$ cat src/rtl/dma_copy_engine.sv
// dma_copy_engine: word-at-a-time memory copy over an AXI4-Lite-style master.
// Ports:
//   start/src_addr/dst_addr/len   transfer request, latched when idle
//   busy/done/err/err_code        status; err/err_code stick until the next accepted start
//   bytes_done                    bytes written back with an OKAY B response
//   m_ar*/m_r*                    single-beat read channel
//   m_aw*/m_w*/m_b*               single-beat write channel
`timescale 1ns/1ps
module dma_copy_engine #(
    parameter int ADDR_W = 32,
    parameter int DATA_W = 32,
    parameter int LEN_W  = 32
) (
    input  logic              clk,
    input  logic              rst_n,
    input  logic              start,
    input  logic [ADDR_W-1:0] src_addr,
    input  logic [ADDR_W-1:0] dst_addr,
    input  logic [LEN_W-1:0]  len,
    output logic              busy,
    output logic              done,
    output logic              err,
    output logic [1:0]        err_code,
    output logic [LEN_W-1:0]  bytes_done,
    output logic [ADDR_W-1:0] m_araddr,
    output logic              m_arvalid,
    input  logic              m_arready,
    input  logic [DATA_W-1:0] m_rdata,
    input  logic [1:0]        m_rresp,
    input  logic              m_rvalid,
    output logic              m_rready,
    output logic [ADDR_W-1:0] m_awaddr,
    output logic              m_awvalid,
    input  logic              m_awready,
    output logic [DATA_W-1:0] m_wdata,
    output logic [3:0]        m_wstrb,
    output logic              m_wvalid,
    input  logic              m_wready,
    input  logic [1:0]        m_bresp,
    input  logic              m_bvalid,
    output logic              m_bready
);
    localparam logic [2:0] IDLE    = 3'd0;
    localparam logic [2:0] CHECK   = 3'd1;
    localparam logic [2:0] RD_ADDR = 3'd2;
    localparam logic [2:0] RD_DATA = 3'd3;
    localparam logic [2:0] WR      = 3'd4;
    localparam logic [2:0] WR_RESP = 3'd5;
    localparam logic [2:0] FINISH  = 3'd6;

    logic [2:0]        state;
    logic [ADDR_W-1:0] src, dst;
    logic [LEN_W-1:0]  rem;
    logic [DATA_W-1:0] word_buf;
    logic              aw_done, w_done;
    logic              aw_ok, w_ok;

    // A channel counts as complete if it finished earlier or handshakes this cycle
    assign aw_ok = aw_done | m_awready;
    assign w_ok  = w_done | m_wready;

    assign busy      = state inside {CHECK, RD_ADDR, RD_DATA, WR, WR_RESP};
    assign done      = state == FINISH;
    assign m_araddr  = src;
    assign m_arvalid = state == RD_ADDR;
    assign m_rready  = state == RD_DATA;
    assign m_awaddr  = dst;
    assign m_awvalid = state == WR && !aw_done;
    assign m_wdata   = word_buf;
    assign m_wstrb   = state == WR ? 4'hF : 4'h0;
    assign m_wvalid  = state == WR && !w_done;
    assign m_bready  = state == WR_RESP;

    always_ff @(posedge clk) begin
        if (!rst_n) begin
            state      <= IDLE;
            src        <= '0;
            dst        <= '0;
            rem        <= '0;
            word_buf   <= '0;
            aw_done    <= 1'b0;
            w_done     <= 1'b0;
            err        <= 1'b0;
            err_code   <= 2'd0;
            bytes_done <= '0;
        end else begin
            case (state)
                IDLE: if (start) begin
                    src        <= src_addr;
                    dst        <= dst_addr;
                    rem        <= len;
                    err        <= 1'b0;
                    err_code   <= 2'd0;
                    bytes_done <= '0;
                    state      <= CHECK;
                end
                CHECK: if (|{src[1:0], dst[1:0], rem[1:0]}) begin
                    err      <= 1'b1;
                    err_code <= 2'd1;
                    state    <= FINISH;
                end else begin
                    state <= rem == '0 ? FINISH : RD_ADDR;
                end
                RD_ADDR: if (m_arready) state <= RD_DATA;
                RD_DATA: if (m_rvalid) begin
                    if (m_rresp == 2'b00) begin
                        word_buf <= m_rdata;
                        aw_done  <= 1'b0;
                        w_done   <= 1'b0;
                        state    <= WR;
                    end else begin
                        err      <= 1'b1;
                        err_code <= 2'd2;
                        state    <= FINISH;
                    end
                end
                WR: begin
                    aw_done <= aw_ok;
                    w_done  <= w_ok;
                    if (aw_ok && w_ok) state <= WR_RESP;
                end
                WR_RESP: if (m_bvalid) begin
                    if (m_bresp == 2'b00) begin
                        bytes_done <= bytes_done + LEN_W'(4);
                        src        <= src + ADDR_W'(4);
                        dst        <= dst + ADDR_W'(4);
                        rem        <= rem - LEN_W'(4);
                        state      <= rem == LEN_W'(4) ? FINISH : RD_ADDR;
                    end else begin
                        err      <= 1'b1;
                        err_code <= 2'd3;
                        state    <= FINISH;
                    end
                end
                FINISH: state <= IDLE;
                default: state <= IDLE;
            endcase
        end
    end
endmodule

$ cat config.mk
export PLATFORM = asap7
export DESIGN_NAME = dma_copy_engine
export DESIGN_NICKNAME = d
export VERILOG_FILES = /design/src/rtl/dma_copy_engine.sv
export SDC_FILE = /design/constraint.sdc
export NUM_CORES = 1
export LEC_CHECK = 0
export ABC_AREA = 0
export BUFFER_PORTS_ARGS = -buffer_cell BUFx2_ASAP7_75t_R
export CAP_MARGIN = 0
export CORE_ASPECT_RATIO = 1.75
export CORE_MARGIN = 1.5
export CORE_UTILIZATION = 59
export CORNER = TC
export DETAILED_ROUTE_END_ITERATION = 16
export MAX_ROUTING_LAYER = M5
export PLACE_DENSITY = 0.87
export REMOVE_ABC_BUFFERS = 1
export SYNTH_ARGS = -nofsm -noshare
export SYNTH_HDL_FRONTEND = slang
export SYNTH_SLANG_ARGS = --single-unit
export TNS_END_PERCENT = 50
$ cat constraint.sdc
# times in ps, capacitances in fF
create_clock -name clk -period 584 [get_ports clk]
set_input_delay 58.4 -clock clk [delete_from_list [all_inputs] [get_ports clk]]
set_output_delay 58.4 -clock clk [all_outputs]
set_load 2 [all_outputs]
### Word level (Yosys, flattened, before mapping)

Index checks and enable logic that the tools add are counted.
W data, S select, Z words.

| word-level totals | value |
|---|---|
| input port bits | 140 |
| output and inout bits | 142 |
| flip-flop bits (word level) | 168 |
| logic and storage cells | 98 |

| cells by class | value |
|---|---|
| multiplexer cells | 46 |
| eq/ne operators | 17 |
| reductions and logical operators | 19 |
| bitwise gates (word level) | 2 |
| $add $sub $neg | 4 |

Operators with widths:

| operator | count |
|---|---|
| $mux W32 | 12 |
| $pmux W32 S2 | 4 |
| $add A32 B3 Y32 const B | 3 |
| $eq A32 B3 Y1 const B | 1 |
| $logic_not A32 Y1 | 1 |
| $sub A32 B3 Y32 const B | 1 |
| $mux W3 | 9 |
| $pmux W3 S6 | 1 |
| $mux W2 | 7 |
| $ne A2 B1 Y1 const B | 5 |
| $ne A2 B2 Y1 const B | 5 |
| $eq A3 B3 Y1 const B | 3 |
| $mux W1 | 8 |
| $pmux W2 S4 | 1 |
| $reduce_and A7 Y1 | 1 |
| $eq A3 B2 Y1 const B | 2 |
| $reduce_and A3 Y1 | 2 |
| $reduce_or A6 Y1 | 1 |
| $reduce_and A5 Y1 | 1 |
| $reduce_bool A5 Y1 | 1 |
| $logic_not A2 Y1 | 2 |
| $mux W4 | 1 |
| $pmux W1 S2 | 2 |
| $pmux W1 S4 | 1 |
| other kinds (8) | 13 |

### Longest topological paths before layout

Gate-level depths: netlist of run 1.

| depth | value |
|---|---|
| word-level depth | 5 |
| depth in mapped cells | 9 |
| mapped depth without buffers | 7 |

### Least setup slack after synthesis of run 1

OpenSTA, ideal clock, no wires.

| timing path | value |
|---|---|
| kind | register to register |
| from | reg src[3] (netlist: m_araddr[3]) |
| to | reg src[25] (netlist: m_araddr[25]) |
| period minus slack after synthesis | 349.4 ps |
| library setup time | 20.4 ps |
| arrival time | 328.9 ps |
| required time | 563.6 ps |
| slack | 234.6 ps |
| buffers on the path | 2 |
| cell stages (with the launch flop) | 9 |
| cells stage by stage | DFFHQNx1 -> OR5x1 -> BUFx3 -> OR4x1 -> OR3x1 -> BUFx6f -> OR4x1 -> NAND2x1 -> AO32x1 |

| between the ends | value |
|---|---|
| word-level cells in the longest chain between the ends | 4 |

Ends and longest elaborated chain:

| item | line | source |
|---|---|---|
| from (decl) | 52 | `logic [ADDR_W-1:0] src, dst;` |
| from (signal assigned) | 89 | `src <= src_addr;` |
| from (signal assigned) | 125 | `src <= src + ADDR_W'(4);` |
| $add A32 B3 Y32 | 125 |  |
| $mux W32 | 123 | `if (m_bresp == 2'b00) begin` |
| $mux W32 | 122 | `WR_RESP: if (m_bvalid) begin` |
| $pmux W32 S2 | 87 | `case (state)` |

No other way between the ends. The select of a mux whose other input is x is not followed.
A chain may end at the register's enable or synchronous reset.

### Final worst setup path of run 1

| timing path | value |
|---|---|
| from | reg state[1] |
| to | reg src[31] (netlist: m_araddr[31]) |

| between the ends | value |
|---|---|
| word-level cells in the longest chain between the ends | 3 |
| elaborated cells on any way between the ends | 8 |
| those cells by class | eq/ne: 4; mux: 1; reduce/logical: 3 |

Ends and longest elaborated chain:

| item | line | source |
|---|---|---|
| from (decl) | 51 | `logic [2:0] state;` |
| from (signal assigned) | 102 | `state <= rem == '0 ? FINISH : RD_ADDR;` |
| from (signal assigned) | 128 | `state <= rem == LEN_W'(4) ? FINISH : RD_ADDR;` |
| $eq A3 B3 Y1 / $logic_not A3 Y1 (equally long branches) | 87 |  |
| $ne A2 B1 Y1 (no source line), or another cell as far along | -- |  |
| $reduce_and A4 Y1 (no source line) | -- |  |

Parallel ways exist; a longest one is shown, timed or not.

==> impl_metrics.py, run 1 <==
metrics = {
    "final_layout": {
        "nNetsFinal": 1557,
        "antenna_cells": 0,
        "layout_commonest_cell": "BUFx2",
        "fin_area_um2": 165.9,
        "syn2layout_area_growth_pct": 21.29,
        "stdcell_count": 1578,
        "final_layout_size_suffix_gt1_share_pct": 41.19,
        "final_cell_mix": "319 x BUFx2, 166 x DFFHQNx1, 164 x INVx1, 91 x AO21x1, 77 x NAND2x1",
    },
    "sta": {
        "hold_violations": 0,
        "fin_ws_ps": 105.8,
        "period_share_pct": 81.89,
        "report.final.slew_viol_count": 21,
        "worst_pin_slew_ps": 323.6,
        "rsz0062_at_grt": "no",
        "fmax_ghz": 2.091,
        "finalCriticalPeriod_ps": 478.2,
        "slew_headroom_pct": -1.121,
        "whs_ps": 5.927,
        "finalSetupViolations": 0,
        "finClkSkew_ps": 5.845,
    },
    "route": {
        "num_vias": 11747,
        "m3_length_um": 1782,
        "post_drt_wl_per_cell_um": 2.270,
        "drc": 0,
        "postRouteAntennaNets": 0,
        "wl_m2_um": 1201,
        "first_pass_iters": 3,
        "m4WireLength_um": 391,
        "routed_via_density": 7.444,
        "drt_iter0_drc": 345,
        "routed_wl_um": 3582,
        "top_layer": "M5",
    },
    "floorplan": {
        "num_rows": 74,
        "ioPinCount": 282,
        "floorplan.die_area_um2": 335.8,
        "die_h_um": 23.14,
        "die_w_um": 14.51,
        "core_um2": 228.7,
        "initial_core_util_pct": 59.80,
    },
    "clocking": {
        "cts_made_buffers": 17,
        "cts_setup_buffers": 0,
        "cts_tree": "done",
        "clockBufferDepth": 2,
        "htreeDepth": 4,
        "clk_pin_slew_ps": 17,
        "clkLatencyLatePin_ps": 88,
        "clockRootBuffer": "BUFx4",
        "cts_sinks": 166,
        "cts-resized-gates": 0,
    },
    "synth": {
        "synth_seq_cells": 166,
        "synthCells": 1149,
        "yosysWarnings": 1,
        "synth.yosys.seq_area_share_pct": 35.39,
        "synth.distinct_cells": 35,
        "syn_area_per_cell_um2": 0.1191,
        "synth_area_um2": 136.8,
    },
    "global_route": {
        "grt_pass1_wl_um": 5369,
        "grt_pass1_vias": 10709,
        "grt_overflow": 0,
        "grt_max_degree": 106,
        "grtUsageTotal_pct": 16.16,
    },
    "place": {
        "dp_slack_ps": 124.8,
        "portBuffers": 279,
        "dp.final_hpwl_um": 2624,
        "placed_area_um2": 156.4,
        "gp_congestion": 0.6140,
        "place_inst": 1505,
    },
    "worst_hold_path": {
        "hold_class": "in -> reg",
        "hold_end": "m_araddr[15]",
        "hp-start": "src_addr[15]",
        "holdPathStages": 3,
    },
    "power_and_ir_drop": {
        "p_leak_nw": 155.2,
        "peakVddDrop_v": 0.002999,
        "p_per_area_nw_per_um2": 8412,
    },
    "worst_setup_path": {
        "crit_arrival_ps": 558,
        "path_buf_inv": 2,
        "worst_setup_path_end_kind": "flip-flop",
        "required_ps": 664,
        "reg2reg_from": "state[1]",
        "crit_fanout": 105,
        "r2r_end": "m_araddr[31]",
        "slowest_delay_ps": 93,
        "cpMaxStageDelayCell": "DFFHQNx1",
        "start_kind": "flip-flop",
        "critPathKind": "reg -> reg",
        "cp_common_cell": "OR3x1",
        "r2r_slack_ps": 106,
        "critPathTopFamily": "simple AND/OR/NAND/NOR gates",
        "crit_chain": "INVx1 > OR3x1 > BUFx6f > OR4x1 > OR3x1 > OA211x2",
        "r2r_cells": 6,
    },
    "status": {
        "outcome": "complete, but fails checks",
        "violations": "slew limit",
    },
    "flow_run": {
        "maxCapViolCount": 0,
    },
}
synth_stat cells:
master	number	area, um^2
AO22x1	19	2.493
OA21x2	43	4.389
OAI22x1	7	1.021
OR5x1	11	1.283
INVx1	165	7.217
AO211x2	1	0.2333
AND2x2	68	5.949
OR4x1	32	3.266
DFFHQNx1	166	48.41
AND5x1	7	0.8165
BUFx6f	1	0.1458
AO21x1	91	7.961
BUFx3	2	0.1750
AND4x1	15	1.531
AOI211x1	1	0.1750
BUFx2	81	5.905
NOR3x1	2	0.3208
AO33x2	1	0.1458
XNOR2x2	23	3.689
AOI21x1	28	3.266
OAI21x1	35	4.082
TIELOx1	1	0.04374
NAND2x1	77	6.736
NAND3x1	1	0.1604
AND3x1	61	5.336
AOI22x1	3	0.4374
AOI221x1	2	0.4082
AO32x1	36	4.199
AO222x2	1	0.1750
OR3x1	55	4.811
AO221x1	3	0.4374
OA22x2	2	0.2916
OR2x2	22	1.925
NOR2x1	23	2.012
OA211x2	63	7.348
state kept, by name (all words and copies together) (netlist names):
signal	flops
m_araddr	32
m_awaddr	32
m_wdata	32
rem	32
bytes_done	30
state	3
err_code	2
aw_done	1
err	1
w_done	1
where the power goes:
| part | total (W) | switching [W] | internal, W |
|---|---|---|---|
| combinational | 0.000540 | 0.000281 | 0.000259 |
| sequential | 0.000498 | 0.0000646 | 0.000434 |
| clock | 0.000357 | 0.000133 | 0.000224 |
metal layers:
metal / global-route usage [%] / up-vias
M1: - / 4529
M3: 26.01 / 854
M4: 4.255 / 170
M7: - / -
M5: 5.114 / 0
M2: 25.00 / 6194
M6: - / 0
area by class of cell:
class,instances,area [um^2]
inverters,165,7.246
flip-flops and latches,166,48.41
clock buffers,27,6.109
tie cells,2,0.08748
repair buffers,332,24.45
clock inverters,5,0.3937
fillers,1170,62.83
well taps,148,4.316
multi-input cells,733,74.90
what timing repair did:
item,4_1_cts,5_1_grt
hold endpoints to repair,10,31
endpoints found under the setup margin,0,0
hold buffers,10,31
logic make-up after synthesis:
| logic type | after synthesis | synth area share [%] |
|---|---|---|
| compound gates | 336 | 27.09 |
| xor+xnor | 23 | 2.697 |
| other cells | 1 | 0.03198 |
| buf+inv | 249 | 9.827 |
| flops | 166 | 35.39 |
| simple gates | 374 | 24.96 |
tightest hold or removal path, cell delays in order:
cell and delay (ps):
BUFx2 16, AND3x1 14, AO21x1 17
metrics by stage:
stage / power (W) / TNS [ps] / utilization, %
after global routing: 0.001431 / 0 / 72.53
after global placement: 0.001031 / 0 / 68.38
after floorplan: 0.0009197 / -27447 / -
after detailed placement: 0.001037 / 0 / 68.38
final: 0.001396 / 0 / 72.53
after CTS: 0.001387 / 0 / 71.55
worst max-delay path by stage:
stage | slack (ps) | cells after the start | end | start
6_report | 106 | 6 | m_araddr[31] | state[1]
5_1_grt | 103 | 7 | rem[21] | state[0]
4_1_cts | 123 | 7 | rem[21] | state[0]
3_5_place_dp | 125 | 7 | rem[21] | state[0]
3_3_place_gp | 129 | 7 | rem[21] | state[0]
2_1_floorplan | -422 | 7 | rem[17] | state[1]
(Power assumes the default switching activity.)
==> run 2: changes to the inputs <==
--- a/config.mk
+++ b/config.mk
@@ -10,11 +10,11 @@
 export CAP_MARGIN = 0
 export CORE_ASPECT_RATIO = 1.75
 export CORE_MARGIN = 1.5
-export CORE_UTILIZATION = 59
+export CORE_UTILIZATION = 49
 export CORNER = TC
 export DETAILED_ROUTE_END_ITERATION = 16
 export MAX_ROUTING_LAYER = M5
-export PLACE_DENSITY = 0.87
+export PLACE_DENSITY = 0.77
 export REMOVE_ABC_BUFFERS = 1
 export SYNTH_ARGS = -nofsm -noshare
 export SYNTH_HDL_FRONTEND = slang
==> constraint.sdc (replaced) <==
# times in ps, capacitances in fF
create_clock -name clk -period 390 [get_ports clk]
set_input_delay 39 -clock clk [delete_from_list [all_inputs] [get_ports clk]]
set_output_delay 39 -clock clk [all_outputs]
set_load 2 [all_outputs]
==> run 2 against run 1 <==
The run now ends clean. Combinational power is 59% higher. Worst setup slack worse by 88 ps. Clock power up 76%. Largest power group unchanged.
==> impl_metrics.py, run 2 (synthesized netlist as in run 1, its figures left out) <==
metrics = {
    "clocking": {
        "cts-resized-gates": 0,
        "clk_pin_slew_ps": 13,
        "cts_made_buffers": 17,
        "clkLatencyLatePin_ps": 81,
        "htreeDepth": 4,
        "cts_sinks": 166,
        "cts_tree": "done",
        "clockBufferDepth": 2,
        "clockRootBuffer": "BUFx8",
    },
    "place": {
        "place_inst": 1542,
        "gp_congestion": 0.6213,
        "dp.final_hpwl_um": 2799,
        "portBuffers": 279,
    },
    "global_route": {
        "grt_pass1_wl_um": 5792,
        "grt_pass1_vias": 11296,
        "grt_max_degree": 106,
        "grtUsageTotal_pct": 14.92,
        "grt_overflow": 0,
    },
    "route": {
        "routed_wl_um": 3808,
        "postRouteAntennaNets": 0,
        "num_vias": 11844,
        "post_drt_wl_per_cell_um": 2.318,
        "routed_via_density": 7.209,
        "drt_iter0_drc": 326,
        "drc": 0,
        "first_pass_iters": 4,
    },
    "sta": {
        "finClkSkew_ps": 7.389,
        "fmax_ghz": 2.684,
        "whs_ps": 2.376,
        "period_share_pct": 95.53,
        "rsz0062_at_grt": "no",
        "finalCriticalPeriod_ps": 372.6,
        "slew_headroom_pct": 45.73,
        "report.final.slew_viol_count": 0,
        "worst_pin_slew_ps": 173.7,
        "hold_violations": 0,
        "finalSetupViolations": 0,
    },
    "power_and_ir_drop": {
        "p_clk_share_pct": 28.3,
        "swShare_pct": 33.43,
        "p_int_w": 0.001476,
        "p_per_area_nw_per_um2": 12890,
        "peakVddDrop_v": 0.004551,
        "p_comb_share_pct": 38.6,
        "p_sw_w": 0.0007414,
        "p_leak_nw": 164.0,
        "seq_power_share_pct": 33.1,
    },
    "worst_setup_path": {
        "reg2reg_from": "state[0]",
        "r2r_cells": 6,
        "crit_arrival_ps": 444,
        "crit_fanout": 105,
        "critPathKind": "reg -> reg",
        "cp_common_cell": "OR3x1",
        "crit_chain": "BUFx3 > OR3x1 > BUFx10 > OR4x1 > OR3x1 > OA211x2",
        "worst_setup_path_end_kind": "flip-flop",
        "r2r_slack_ps": 17,
        "cpMaxStageDelayCell": "OR4x1",
        "r2r_end": "m_araddr[31]",
        "required_ps": 461,
        "start_kind": "flip-flop",
        "slowest_delay_ps": 72,
    },
    "status": {
        "outcome": "finished clean",
    },
    "floorplan": {
        "die_h_um": 25.10,
        "ioPinCount": 282,
        "floorplan.die_area_um2": 392.4,
        "num_rows": 81,
        "initial_core_util_pct": 49.71,
        "core_um2": 275.2,
        "die_w_um": 15.63,
    },
    "final_layout": {
        "final_cell_mix": "349 x BUFx2, 166 x DFFHQNx1, 164 x INVx1, 91 x AO21x1, 77 x NAND2x1",
        "fillCellCount": 1495,
        "layout_commonest_cell": "BUFx2",
        "stdcell_count": 1643,
        "syn2layout_area_growth_pct": 25.80,
        "final_layout_size_suffix_gt1_share_pct": 43.21,
        "antenna_cells": 0,
        "nNetsFinal": 1608,
    },
    "flow_run": {
        "maxCapViolCount": 0,
    },
    "worst_hold_path": {
        "holdPathStages": 3,
        "hold_class": "in -> reg",
        "hold_end": "m_araddr[21]",
        "hp-start": "src_addr[21]",
    },
}
==> run 2: what timing repair did <==
action                                 CTS  global route
endpoints found under the hold margin   66             3
setup buffers                            0             0
hold buffers                            66             3
==> run 2: per-stage QoR <==
step	setup WS, ps	TNS [ps]	power, W	util (%)	area, um^2
floorplan	-616.3	-45819	0.001377	-	130.6
global placement	28.92	0	0.001581	57.85	159.2
detailed placement	26.28	0	0.001587	57.85	159.2
CTS	25.46	0	0.002220	62.46	171.9
global route	12.78	0	0.002283	62.54	172.1
finish	17.42	0	0.002218	62.54	172.1
==> run 2: worst max path at each step <==
stage	cells past startpoint	startpoint	end
floorplan	7	state[1]	rem[17]
global placement	8	m_bresp[0]	m_araddr[30]
detailed placement	8	m_bresp[0]	m_araddr[30]
CTS	6	m_araddr[5]	m_araddr[31]
global route	6	state[0]	m_araddr[31]
finish	6	state[0]	m_araddr[31]
==> run 2: critical path: cells and delay by family, from the launching register on <==
family / cells / cell delay (ps)
buffers and inverters: 2 / 75
AO/OA/AOI/OAI: 1 / 35
flip-flops: 1 / 58
AND/OR/NAND/NOR: 3 / 148
==> run 2: per-layer routing <==
layer	up-vias	global-route usage (%)	wire, um
M3	796	23.18	1852
M1	4631	-	-
M6	0	-	0
M4	157	3.293	397
M2	6260	24.42	1341
M7	-	-	0
M5	0	5.042	217
==> run 2: power groups by stage <==
| stage | combinational, W | clock [W] | sequential, W |
|---|---|---|---|
| floorplan | 0.000629 | 0 | 0.000748 |
| global placement | 0.000834 | 0 | 0.000747 |
| detailed placement | 0.000840 | 0 | 0.000747 |
| CTS | 0.000854 | 0.000632 | 0.000734 |
| global route | 0.000895 | 0.000649 | 0.000740 |
| finish | 0.000856 | 0.000628 | 0.000734 |
==> run 2: area by class of cell <==
class / instances / area [um^2] / share of cell area (%)
inverters: 165 / 7.246 / 4.211
repair buffers: 383 / 28.85 / 16.77
tie cells: 2 / 0.08748 / 0.05083
clock inverters: 2 / 0.1458 / 0.08472
multi-input cells: 733 / 74.90 / 43.52
well taps: 162 / 4.724 / 2.745
clock buffers: 30 / 7.727 / 4.490
flip-flops and latches: 166 / 48.41 / 28.13
